===== src/rtl/regfile_wr_arb.sv =====
// regfile_wr_arb: round-robin write-port arbiter and sequencer for a register file.
// Each cycle it grants up to WRITE of REQ requesters whose target addresses are
// distinct, registers the grants onto the register-file write ports, and reports
// which addresses have a write sitting in the output stage.
//
// Ports:
//   clk        single clock, all state on posedge
//   reset      synchronous active-high reset
//   req_valid  [REQ]        requester i has a write pending
//   req_addr   [REQ][ADDR]  target register of requester i
//   req_data   [REQ][DATA]  write data of requester i
//   req_ready  [REQ]        combinational grant (transfer on valid && ready at posedge)
//   waddr      [WRITE][ADDR] registered write address per port
//   we_        [WRITE]       registered write enable per port, active-low
//   wdata      [WRITE][DATA] registered write data per port
//   pend       [DEPTH]       address a has a write in the output stage
module regfile_wr_arb #(
    parameter int unsigned DATA     = 32,
    parameter int unsigned ADDR     = 4,
    parameter int unsigned REQ      = 4,
    parameter int unsigned WRITE    = 1,
    parameter int unsigned ZERO_REG = 0
) (
    input  logic                        clk,
    input  logic                        reset,
    input  logic [REQ-1:0]              req_valid,
    input  logic [REQ-1:0][ADDR-1:0]    req_addr,
    input  logic [REQ-1:0][DATA-1:0]    req_data,
    output logic [REQ-1:0]              req_ready,
    output logic [WRITE-1:0][ADDR-1:0]  waddr,
    output logic [WRITE-1:0]            we_,
    output logic [WRITE-1:0][DATA-1:0]  wdata,
    output logic [(2**ADDR)-1:0]        pend
);

    localparam int unsigned DEPTH = 2 ** ADDR;
    localparam int unsigned PTR_W = (REQ > 1) ? $clog2(REQ) : 1;
    localparam int unsigned SUM_W = PTR_W + 1;

    // State
    logic [PTR_W-1:0]             ptr_q,   ptr_d;
    logic [WRITE-1:0]             we_q,    we_d;
    logic [WRITE-1:0][ADDR-1:0]   waddr_q, waddr_d;
    logic [WRITE-1:0][DATA-1:0]   wdata_q, wdata_d;
    logic [DEPTH-1:0]             pend_q,  pend_d;

    // Grant scan results
    logic [REQ-1:0]               ready_c;
    logic [WRITE-1:0]             slot_used;
    logic [WRITE-1:0][ADDR-1:0]   slot_addr;
    logic [WRITE-1:0][DATA-1:0]   slot_data;

    // Scan temporaries
    logic [SUM_W-1:0]             sum;
    logic [PTR_W-1:0]             idx;
    logic                         hit;
    logic                         placed;

    // Round-robin scan from ptr; slots fill in port order, one per distinct address.
    always_comb begin
        ready_c   = '0;
        slot_used = '0;
        slot_addr = '0;
        slot_data = '0;
        ptr_d     = ptr_q;
        sum       = '0;
        idx       = '0;
        hit       = 1'b0;
        placed    = 1'b0;
        for (int j = 0; j < REQ; j++) begin
            sum = {1'b0, ptr_q} + SUM_W'(j);
            if (sum >= SUM_W'(REQ)) begin
                sum = sum - SUM_W'(REQ);
            end
            idx    = PTR_W'(sum);
            hit    = 1'b0;
            placed = 1'b0;
            if (req_valid[idx] && !reset) begin
                if ((ZERO_REG != 0) && (req_addr[idx] == '0)) begin
                    // Writes to the hardwired-zero register are absorbed without a port.
                    ready_c[idx] = 1'b1;
                end else begin
                    for (int k = 0; k < WRITE; k++) begin
                        if (slot_used[k] && (slot_addr[k] == req_addr[idx])) begin
                            hit = 1'b1;
                        end
                    end
                    if (!hit && !(&slot_used)) begin
                        for (int k = 0; k < WRITE; k++) begin
                            if (!slot_used[k] && !placed) begin
                                slot_used[k] = 1'b1;
                                slot_addr[k] = req_addr[idx];
                                slot_data[k] = req_data[idx];
                                placed       = 1'b1;
                            end
                        end
                        ready_c[idx] = 1'b1;
                        // Last slot-granted requester decides where the next scan starts.
                        ptr_d = (32'(idx) == (REQ - 1)) ? '0 : idx + PTR_W'(1);
                    end
                end
            end
        end
    end

    // Output stage next value; idle ports keep their address/data and deassert we_.
    always_comb begin
        we_d    = '1;
        waddr_d = waddr_q;
        wdata_d = wdata_q;
        pend_d  = '0;
        for (int k = 0; k < WRITE; k++) begin
            if (slot_used[k]) begin
                we_d[k]    = 1'b0;
                waddr_d[k] = slot_addr[k];
                wdata_d[k] = slot_data[k];
            end
        end
        for (int k = 0; k < WRITE; k++) begin
            if (!we_d[k]) begin
                pend_d[waddr_d[k]] = 1'b1;
            end
        end
    end

    // State registers; reset drops any in-flight write.
    always_ff @(posedge clk) begin
        if (reset) begin
            ptr_q   <= '0;
            we_q    <= '1;
            waddr_q <= '0;
            wdata_q <= '0;
            pend_q  <= '0;
        end else begin
            ptr_q   <= ptr_d;
            we_q    <= we_d;
            waddr_q <= waddr_d;
            wdata_q <= wdata_d;
            pend_q  <= pend_d;
        end
    end

    assign req_ready = ready_c;
    assign waddr     = waddr_q;
    assign we_       = we_q;
    assign wdata     = wdata_q;
    assign pend      = pend_q;

endmodule


===== config.mk =====
export PLATFORM = ihp-sg13g2
export DESIGN_NAME = regfile_wr_arb
export DESIGN_NICKNAME = d
export VERILOG_FILES = /design/src/rtl/regfile_wr_arb.sv
export SDC_FILE = /design/constraint.sdc
export NUM_CORES = 1
export LEC_CHECK = 0
export ABC_AREA = 1
export BUFFER_PORTS_ARGS = -buffer_cell sg13g2_buf_2
export CAP_MARGIN = 5
export CELL_PAD_IN_SITES_DETAIL_PLACEMENT = 1
export CELL_PAD_IN_SITES_GLOBAL_PLACEMENT = 2
export CORE_MARGIN = 24
export CORE_UTILIZATION = 32
export DETAILED_ROUTE_END_ITERATION = 7
export GPL_ROUTABILITY_DRIVEN = 0
export PLACE_DENSITY_LB_ADDON = 0.1
export SETUP_SLACK_MARGIN = 0.3
export SLEW_MARGIN = 20
export SYNTH_ARGS = -nofsm -noshare
export SYNTH_HDL_FRONTEND = slang
export SYNTH_SLANG_ARGS = --single-unit

===== constraint.sdc =====
create_clock -name clk -period 2.64 [get_ports clk]
set_input_delay 0 -clock clk [delete_from_list [all_inputs] [get_ports clk]]
set_output_delay 0 -clock clk [all_outputs]
set_load 0.01 [all_outputs]

* Yosys cells after proc, flatten, opt, wreduce, memory -nomap -nowiden
Index checks and enable logic that the tools add are counted.
** Cells by class
- Add/sub/neg operators :: 11
- Order comparisons :: 14
- Eq/ne operators :: 7
- Mux-type cells :: 91
- Bitwise logic cells :: 4
- Reductions and logical operators :: 23
** Operators with widths (number)
- $mux W32 :: 14
- $bmux W32 S2 :: 4
- $mux W4 :: 22
- $bmux W4 S2 :: 4
- $mux W2 :: 15
- $mux W1 :: 23
- $logic_and A1 B1 Y1 :: 15
- $eq A4 B4 Y1 :: 3
- $lt A2 B3 Y1 const B :: 4
- $or A4 B4 Y4 :: 3
- $ge A3 B3 Y1 const B :: 3
- $add A2 B1 Y2 const B :: 4
- $bmux W1 S2 :: 4
- $demux W1 S2 :: 4
- $eq A2 B2 Y1 const B :: 4
- $ge A2 B1 Y1 const B :: 4
- $sub A2 B1 Y2 const B :: 4
- $logic_not A1 Y1 :: 7
- $add A2 B2 Y3 const B :: 2
- $lt A4 B5 Y1 const B :: 1
- $demux W1 S4 :: 1
- $ge A4 B1 Y1 const B :: 1
- $add A2 B1 Y3 const B :: 1
- $ge A2 B3 Y1 const B :: 1
- 2 further kinds :: 2
** Word-level totals
- Register bits after elaboration :: 55
- Input bits :: 150
- Output and inout port bits :: 57

* Logic depth before layout (Yosys ltp)
Gate-level depths: netlist (run 1).
- Depth in word-level cells :: 35
- Gate-level depth with buffers :: 18
- Depth with buffers taken out :: 16

* Worst setup path before layout (run 1)
No wires, ideal clock.
- Path type :: register to register
- From :: reg ptr_q[0]
- To :: reg pend_q[10] (netlist: pend[10])
- Library setup time :: 0.126 ns
- Arrival :: 1.350 ns
- Data required time :: 2.514 ns
- Slack :: 1.165 ns
- Cell stages (with the launch flop) :: 16
- Path through :: dfrbpq_1 -> buf_16 -> buf_16 -> nand2_1 -> nand3_1 -> nor2b_2 -> nor2_2 -> nand3_1 -> buf_2 -> nand2_2 -> buf_4 -> nand2_1 -> nand3_1 -> nor2_2 -> nand3_1 -> nor2_1
** Between the ends
- Longest elaborated chain between the ends :: 35
- Elaborated cells between the ends (all ways) :: 81
** RTL lines
- start, declared :: RTL line 41 : logic [PTR_W-1:0] ptr_q, ptr_d;
- start signal, assigned :: RTL line 135 : ptr_q <= ptr_d;
- branches (longest 35 deep; another with $add A2 B1 Y3)
- end signal, assigned :: RTL line 139 : pend_q <= pend_d;
- end, declared :: RTL line 45 : logic [DEPTH-1:0] pend_q, pend_d;
Several ways; the timed one is not identified. The select of a mux whose other input is x is not followed.
A chain may end at the register's enable or synchronous reset.

* Worst setup path after layout (run 1)
- From :: reg ptr_q[0]
- To :: reg wdata_q (netlist bit wdata[15])
** Between the ends
- Longest elaborated chain between the ends :: 30
- Elaborated cells between the ends (all ways) :: 88
** RTL lines
- branches (longest 30 deep; another with $add A2 B1 Y3)
- end signal, assigned :: RTL line 138 : wdata_q <= wdata_d;
- end, declared :: RTL line 44 : logic [WRITE-1:0][DATA-1:0] wdata_q, wdata_d;
Several ways; the timed one is not identified. The select of a mux whose other input is x is not followed.

==> results of run 1 <==
==> repair_timing <==
action                                 in CTS  in global routing
resized for setup                           0                  1
setup buffers                               0                  0
endpoints found under the hold margin       4                  0
setup endpoints to repair                   0                  1
hold buffers                                1                  0
==> registers in the layout, indices dropped and copies added (netlist names) <==
name,count
waddr,4
ptr_q,2
we_,1
wdata,32
pend,16
==> logic make-up after synthesis <==
logic type | after synthesis | share of synthesized area [%]
flops | 55 | 28.80
compound gates | 230 | 23.81
simple gates | 388 | 33.03
buf+inv | 114 | 10.24
other cells | 1 | 0.07759
mux | 20 | 3.879
xor+xnor | 1 | 0.1552
==> through the flow <==
| stage | std cells | cell area, µm² |
|---|---|---|
| detailed placement | 1091 | 11580 |
| global route | 1102 | 11820 |
| CTS | 1102 | 11820 |
| floorplan | 863 | 9747 |
| global placement | 1091 | 11580 |
| finish | 1102 | 11820 |
==> report_power, final <==
part / internal [mW] / switching, mW
Combinational: 1.16 / 1.95
Sequential: 1.62 / 0.128
Clock: 0.253 / 0.225
==> Yosys cell counts, types with 4 or more instances <==
cell,count,share of area (%)
buf_8,4,1.0
nand2b_1,16,1.6
nand2_2,8,0.93
nand2_1,217,17
buf_2,12,1.2
buf_1,36,2.8
nor2_1,51,4.0
nand3_1,27,2.6
mux2_1,20,3.9
o21ai_1,91,8.8
a221oi_1,6,0.93
nand4_1,6,0.70
a21o_1,4,0.54
inv_1,48,2.8
nor2_2,8,0.93
nor2b_1,38,3.7
buf_4,5,0.78
a21oi_2,10,1.6
a21oi_1,97,9.4
dfrbpq_1,55,29
inv_2,4,0.31
nor3_1,12,1.2
a22oi_1,22,2.6
==> layer usage <==
layer   wire length [µm]  GRT usage (%)
Metal2             16560          20.82
Metal3             13570          13.56
Metal4               560              0
Metal5                 0              0
==> cell type report <==
class                      count  area, µm²  share of cell area, %
sequential                    55       2694                  22.79
multi-input combinational    639       5695                  48.18
tie                           55      399.2                  3.377
clock inverter                 1      5.443                0.04605
timing repair buffer         288       2484                  21.01
inverter                      55      330.2                  2.794
clock buffer                   9      212.3                  1.796
==> worst min-delay path, cell delays in order <==
cell and delay (ns):
buf_2 0.06, nand2_1 0.04, a21oi_1 0.06, nor2_1 0.06
a22oi_1 0.05
==> path summary, 6_finish.rpt <==
check | end | slack, ns
worst max-delay path | wdata[15] | 0.54
worst min-delay path | wdata[25] | 0.12
worst max register to register | wdata[15] | 0.54
worst min register to register | wdata[3] | 0.31
==> qor.yml, run 1 <==
outcome:
  status: "finished clean"
worst_setup_path:
  max_stage_delay_ns: 0.29
  worst-path-stages: 12
  path_common_cell: "buf_1"
  reg2reg_from: "ptr_q[0]"
  critPathSlowestCell: "dfrbpq_1"
  cp_top_family: "buffers and inverters"
  arrival_ns: 2.16
  path_max_fanout: 8
  crit_start: "ptr_q[0]"
  required_ns: 2.70
  reg2regPathDepth: 12
  path_class: "reg -> reg"
  endpoint_kind: "flop"
  critPathLaunchType: "flop"
  path_cells: "buf_2 -> buf_1 -> buf_1 -> buf_1 -> buf_1 -> buf_1 -> buf_1 -> mux2_1 -> a21oi_1 -> o21ai_1 -> nor3_1 -> nor2_1"
  cp.buffers_inverters: 7
drt:
  avgViaCountPerCell: 5.429
  drt_iter0_drc: 309
  ant_nets: 0
  drcViolationCount: 0
  vias: 5983
  totalWireLength_um: 30690
  firstDrtPassIters: 4
  wl_per_cell_um: 27.85
final_layout:
  final_common_cell: "nand2_1"
  diodes: 0
  layout_common_cells: "217 x nand2_1, 208 x buf_2, 97 x a21oi_1"
  drive_gt1_share_pct: 23.14
  syn_to_final_growth_pct: 26.36
  filler_cell_count: 2311
  nets: 1253
  fin_util_pct: 41.59
worst_hold_path:
  min-delay-start: "req_data[121]"
  min-delay-path-class: "in -> reg"
  min_delay_path_depth: 5
logic_synthesis:
  syn_area_per_cell_um2: 11.56
  ys.flop_type: "dfrbpq_1"
  synthCells: 809
  seq_area_frac_synth_pct: 28.80
  ys_types: 31
  ys_seq_elements: 55
  yosys_warnings: 1
  syn_area_um2: 9355
sta:
  fin_crit_ns: 2.102
  rsz0062_at_grt: "false"
  setup-tns-final_ns: 0
  hold_viol_final: 0
  setup_ws_ns: 0.5384
  fin_crit_sh_pct: 79.61
  fin_skew_ns: 0.007295
  finalSetupViolCount: 0
  finalMaxSlewViolations: 0
  fanout_violations: 0
  tightest_slew_ns: 0.3203
  fmaxAchievable_mhz: 475.8
  slew_headroom_pct: 87.23
  fin_hold_ws_ns: 0.1182
floorplanning:
  die_w_um: 219.0
  core_area_um2: 28420
  die-area_um2: 47950
  die_h_um: 219.0
  rows: 44
  start_util_pct: 32.92
  io_pins: 207
  tapCellCount: 0
place:
  preCtsSetupSlack_ns: 0.4899
  place_hpwl_um: 26170
  io_buffers: 206
global_routing:
  grt_pass1_vias: 6581
  grt_pass1_wl_um: 45790
  grt_max_degree: 9
  grt.total_usage_pct: 8.405
  antenna_found_initial: 0
  overflow: 0
power_and_ir_drop:
  p_total_mw: 5.340
  vdd_drop_max_uv: 6628
  p_leak_nw: 966.6
  p_per_area_nw_per_um2: 451.7
clocking:
  cts_buffer_depth: 2
  clock-sinks: 55
  htreeDepth: 3
  clock_latency_ns: 0.18
  clockRootBuffer: "buf_8"
  clkTransAtPathRegs_ns: 0.04
  cts_tree: "done"
  cts_made_buffers: 9
run:
  max_cap_viol_count: 0
Power figures use the tool's default switching activity.
==> run 2: changes to the inputs <==
--- a/config.mk
+++ b/config.mk
@@ -11,7 +11,7 @@
 export CELL_PAD_IN_SITES_DETAIL_PLACEMENT = 1
 export CELL_PAD_IN_SITES_GLOBAL_PLACEMENT = 2
 export CORE_MARGIN = 24
-export CORE_UTILIZATION = 32
+export CORE_UTILIZATION = 27
 export DETAILED_ROUTE_END_ITERATION = 7
 export GPL_ROUTABILITY_DRIVEN = 0
 export PLACE_DENSITY_LB_ADDON = 0.1
==> constraint.sdc (replaced) <==
create_clock -name clk -period 1.7 [get_ports clk]
set_input_delay 0 -clock clk [delete_from_list [all_inputs] [get_ports clk]]
set_output_delay 0 -clock clk [all_outputs]
set_load 0.01 [all_outputs]
==> run 2 against run 1 <==
Net effect: the flow now finishes with violations (negative setup slack); sequential power up 56%; core utilization shrank 0.19 points; first-iteration DRC count decreased by 13%; sequential share of layout area down 3.5 points; hold slack worse by 0.016 ns; clock power is 66% higher; fmax up 19%.
==> qor.yml, run 2 (synthesized netlist as in run 1, its figures left out) <==
floorplanning:
  core_area_um2: 33700  # was 28,420 µm²
  io_pins: 207  # unchanged
  die_w_um: 234.1  # was 219.0 µm
  die_h_um: 234.1  # was 219.0 µm
  rows: 48  # was 44
  die-area_um2: 54820  # was 47,950 µm²
  tapCellCount: 0  # unchanged
  start_util_pct: 27.76  # was 32.92%
drt:
  wl_metal4_um: 355  # was 560 µm
  highest_layer: "Metal5"  # was Metal4
  wl_metal2_um: 18240  # was 16,560 µm
  totalWireLength_um: 33290  # was 30,690 µm
  vias: 6425  # was 5,983
  avgViaCountPerCell: 5.306  # was 5.429
  drcViolationCount: 0  # unchanged
  firstDrtPassIters: 4  # unchanged
  drt_iter0_drc: 270  # was 309
  wl_per_cell_um: 27.49  # was 27.85 µm
  ant_nets: 0  # unchanged
  wl_metal3_um: 14690  # was 13,570 µm
worst_setup_path:
  path_class: "reg -> reg"  # unchanged
  path_max_fanout: 6  # was 8
  arrival_ns: 1.83  # was 2.16 ns
  endpoint_kind: "flop"  # unchanged
  critPathLaunchType: "flop"  # unchanged
  required_ns: 1.77  # was 2.70 ns
final_layout:
  final_common_cell: "buf_2"  # was nand2_1
  largest_reg_flops: 32  # unchanged
  layout_common_cells: "238 x buf_2, 197 x nand2_1, 115 x buf_1"  # was 217 x nand2_1, 208 x buf_2, 97 x a21oi_1
  nets: 1356  # was 1,253
  syn_to_final_growth_pct: 49.15  # was 26.36%
  final_cells: 1211  # was 1,102
  diodes: 0  # unchanged
  drive_gt1_share_pct: 34.85  # was 23.14%
clocking:
  clock-sinks: 55  # unchanged
  cts_tree: "done"  # unchanged
  cts_made_buffers: 9  # unchanged
  clkTransAtPathRegs_ns: 0.04  # about the same
  htreeDepth: 3  # unchanged
  clockRootBuffer: "buf_8"  # unchanged
  cts_buffer_depth: 2  # unchanged
  clock_latency_ns: 0.18  # about the same
global_routing:
  antenna_found_initial: 0  # unchanged
  grt.total_usage_pct: 7.802  # was 8.405%
  grt_pass1_vias: 6964  # was 6,581
  grt_pass1_wl_um: 48470  # was 45,790 µm
  overflow: 0  # unchanged
  grt_max_degree: 9  # unchanged
place:
  dp_cells: 1148  # was 1,091
  place_hpwl_um: 27460  # was 26,170 µm
  preCtsSetupSlack_ns: -0.1082  # was 0.4899 ns
  io_buffers: 206  # unchanged
sta:
  setup-tns-final_ns: -1.342  # was 0 ns
  fin_skew_ns: 0.006141  # was 0.007295 ns
  fin_crit_ns: 1.764  # was 2.102 ns
  fin_hold_ws_ns: 0.1021  # was 0.1182 ns
  fin_crit_sh_pct: 103.7  # was 79.61%
  tightest_slew_ns: 0.1813  # was 0.3203 ns
  finalMaxSlewViolations: 0  # unchanged
  slew_headroom_pct: 92.77  # was 87.23%
  setup_ws_ns: -0.06353  # was 0.5384 ns
  fmaxAchievable_mhz: 567.0  # was 475.8 MHz
  fanout_violations: 0  # unchanged
  finalSetupViolCount: 52  # was 0
  hold_viol_final: 0  # unchanged
  rsz0062_at_grt: "true"  # was false
power_and_ir_drop:
  p_per_area_nw_per_um2: 777.2  # was 451.7 nW/µm²
  p_total_mw: 10.84  # was 5.340 mW
  vdd_drop_max_uv: 12120  # was 6628 µV
  p_leak_nw: 1205  # was 966.6 nW
outcome:
  violations: "negative setup slack"
  status: "complete, but fails checks"  # was finished clean
run:
  max_cap_viol_count: 0  # unchanged
worst_hold_path:
  min-delay-path-class: "in -> reg"  # unchanged
==> run 2: cell count changes in the layout (fill, tap and decap cells not counted), moves of 6 or more <==
| cell | previous run | this run |
|---|---|---|
| buf_1 | 78 | 115 |
| nand2_1 | 217 | 197 |
| buf_4 | 1 | 8 |
| a21oi_1 | 97 | 60 |
| buf_8 | 9 | 34 |
| nor2_2 | 8 | 27 |
| nor3_1 | 12 | 6 |
| nand2_2 | 8 | 28 |
| nor3_2 | 0 | 6 |
| buf_2 | 208 | 238 |
| a21oi_2 | 10 | 47 |
| buf_16 | 0 | 10 |
| nor2_1 | 51 | 32 |
| inv_1 | 49 | 40 |
==> run 2: per-layer routing <==
layer	global-route usage, %	vias to the layer above
Metal1	-	3465
Metal2	19.21	2916
Metal3	12.67	42
Metal4	0	2
Metal5	0	-
==> run 2: cell type report <==
type                       count  area [µm²]
multi-input combinational    639        6089
clock inverter                 1       5.443
timing repair buffer         391        4126
sequential                    55        2698
clock buffer                  15       255.8
tie                           55       399.2
fill                        2622       19750
inverter                      55       379.2
==> run 2: metrics by stage <==
stage | area [µm²] | utilization (%)
3_5_place_dp | 12250 | 36.36
3_3_place_gp | 12250 | 36.36
2_1_floorplan | 9803 | -
6_report | 13950 | 41.40
5_1_grt | 13950 | 41.40
4_1_cts | 13460 | 39.94
==> run 2: power breakdown <==
part	switching (mW)	total, mW	internal (mW)
Combinational	3.78	7.32	3.54
Sequential	0.200	2.73	2.53
Clock	0.360	0.793	0.432
Total	4.34	10.8	6.50
==> run 2: worst paths after layout <==
kind	start	to	slack [ns]	depth (start not counted)
hold reg to reg	wdata[26]	wdata[26]	0.31	2
hold / removal	req_data[108]	wdata[12]	0.10	5
setup reg to reg	ptr_q[0]	pend[14]	-0.06	18
setup / recovery	ptr_q[0]	pend[14]	-0.06	18
==> run 2: critical path: stages, from the launching register on <==
cell and delay, ns:
dfrbpq_2 0.21, buf_2 0.09, buf_8 0.08, nor2_1 0.07
nor2_2 0.06, buf_1 0.07, nand2_1 0.03, nand3_1 0.12
inv_2 0.07, buf_1 0.09, nand3_1 0.13, nand2_2 0.09
nand3_1 0.14, buf_2 0.12, nand2_2 0.04, nor2_2 0.04
nand3_1 0.05, buf_4 0.12, nor2_2 0.03
==> run 2: what timing repair did <==
action / CTS / global route
endpoints found under the setup margin: 58 / 59
resized for setup: 111 / 59
endpoints found under the hold margin: 4 / 0
setup buffers: 33 / 13
pin swaps: 39 / 29
hold buffers: 1 / 0
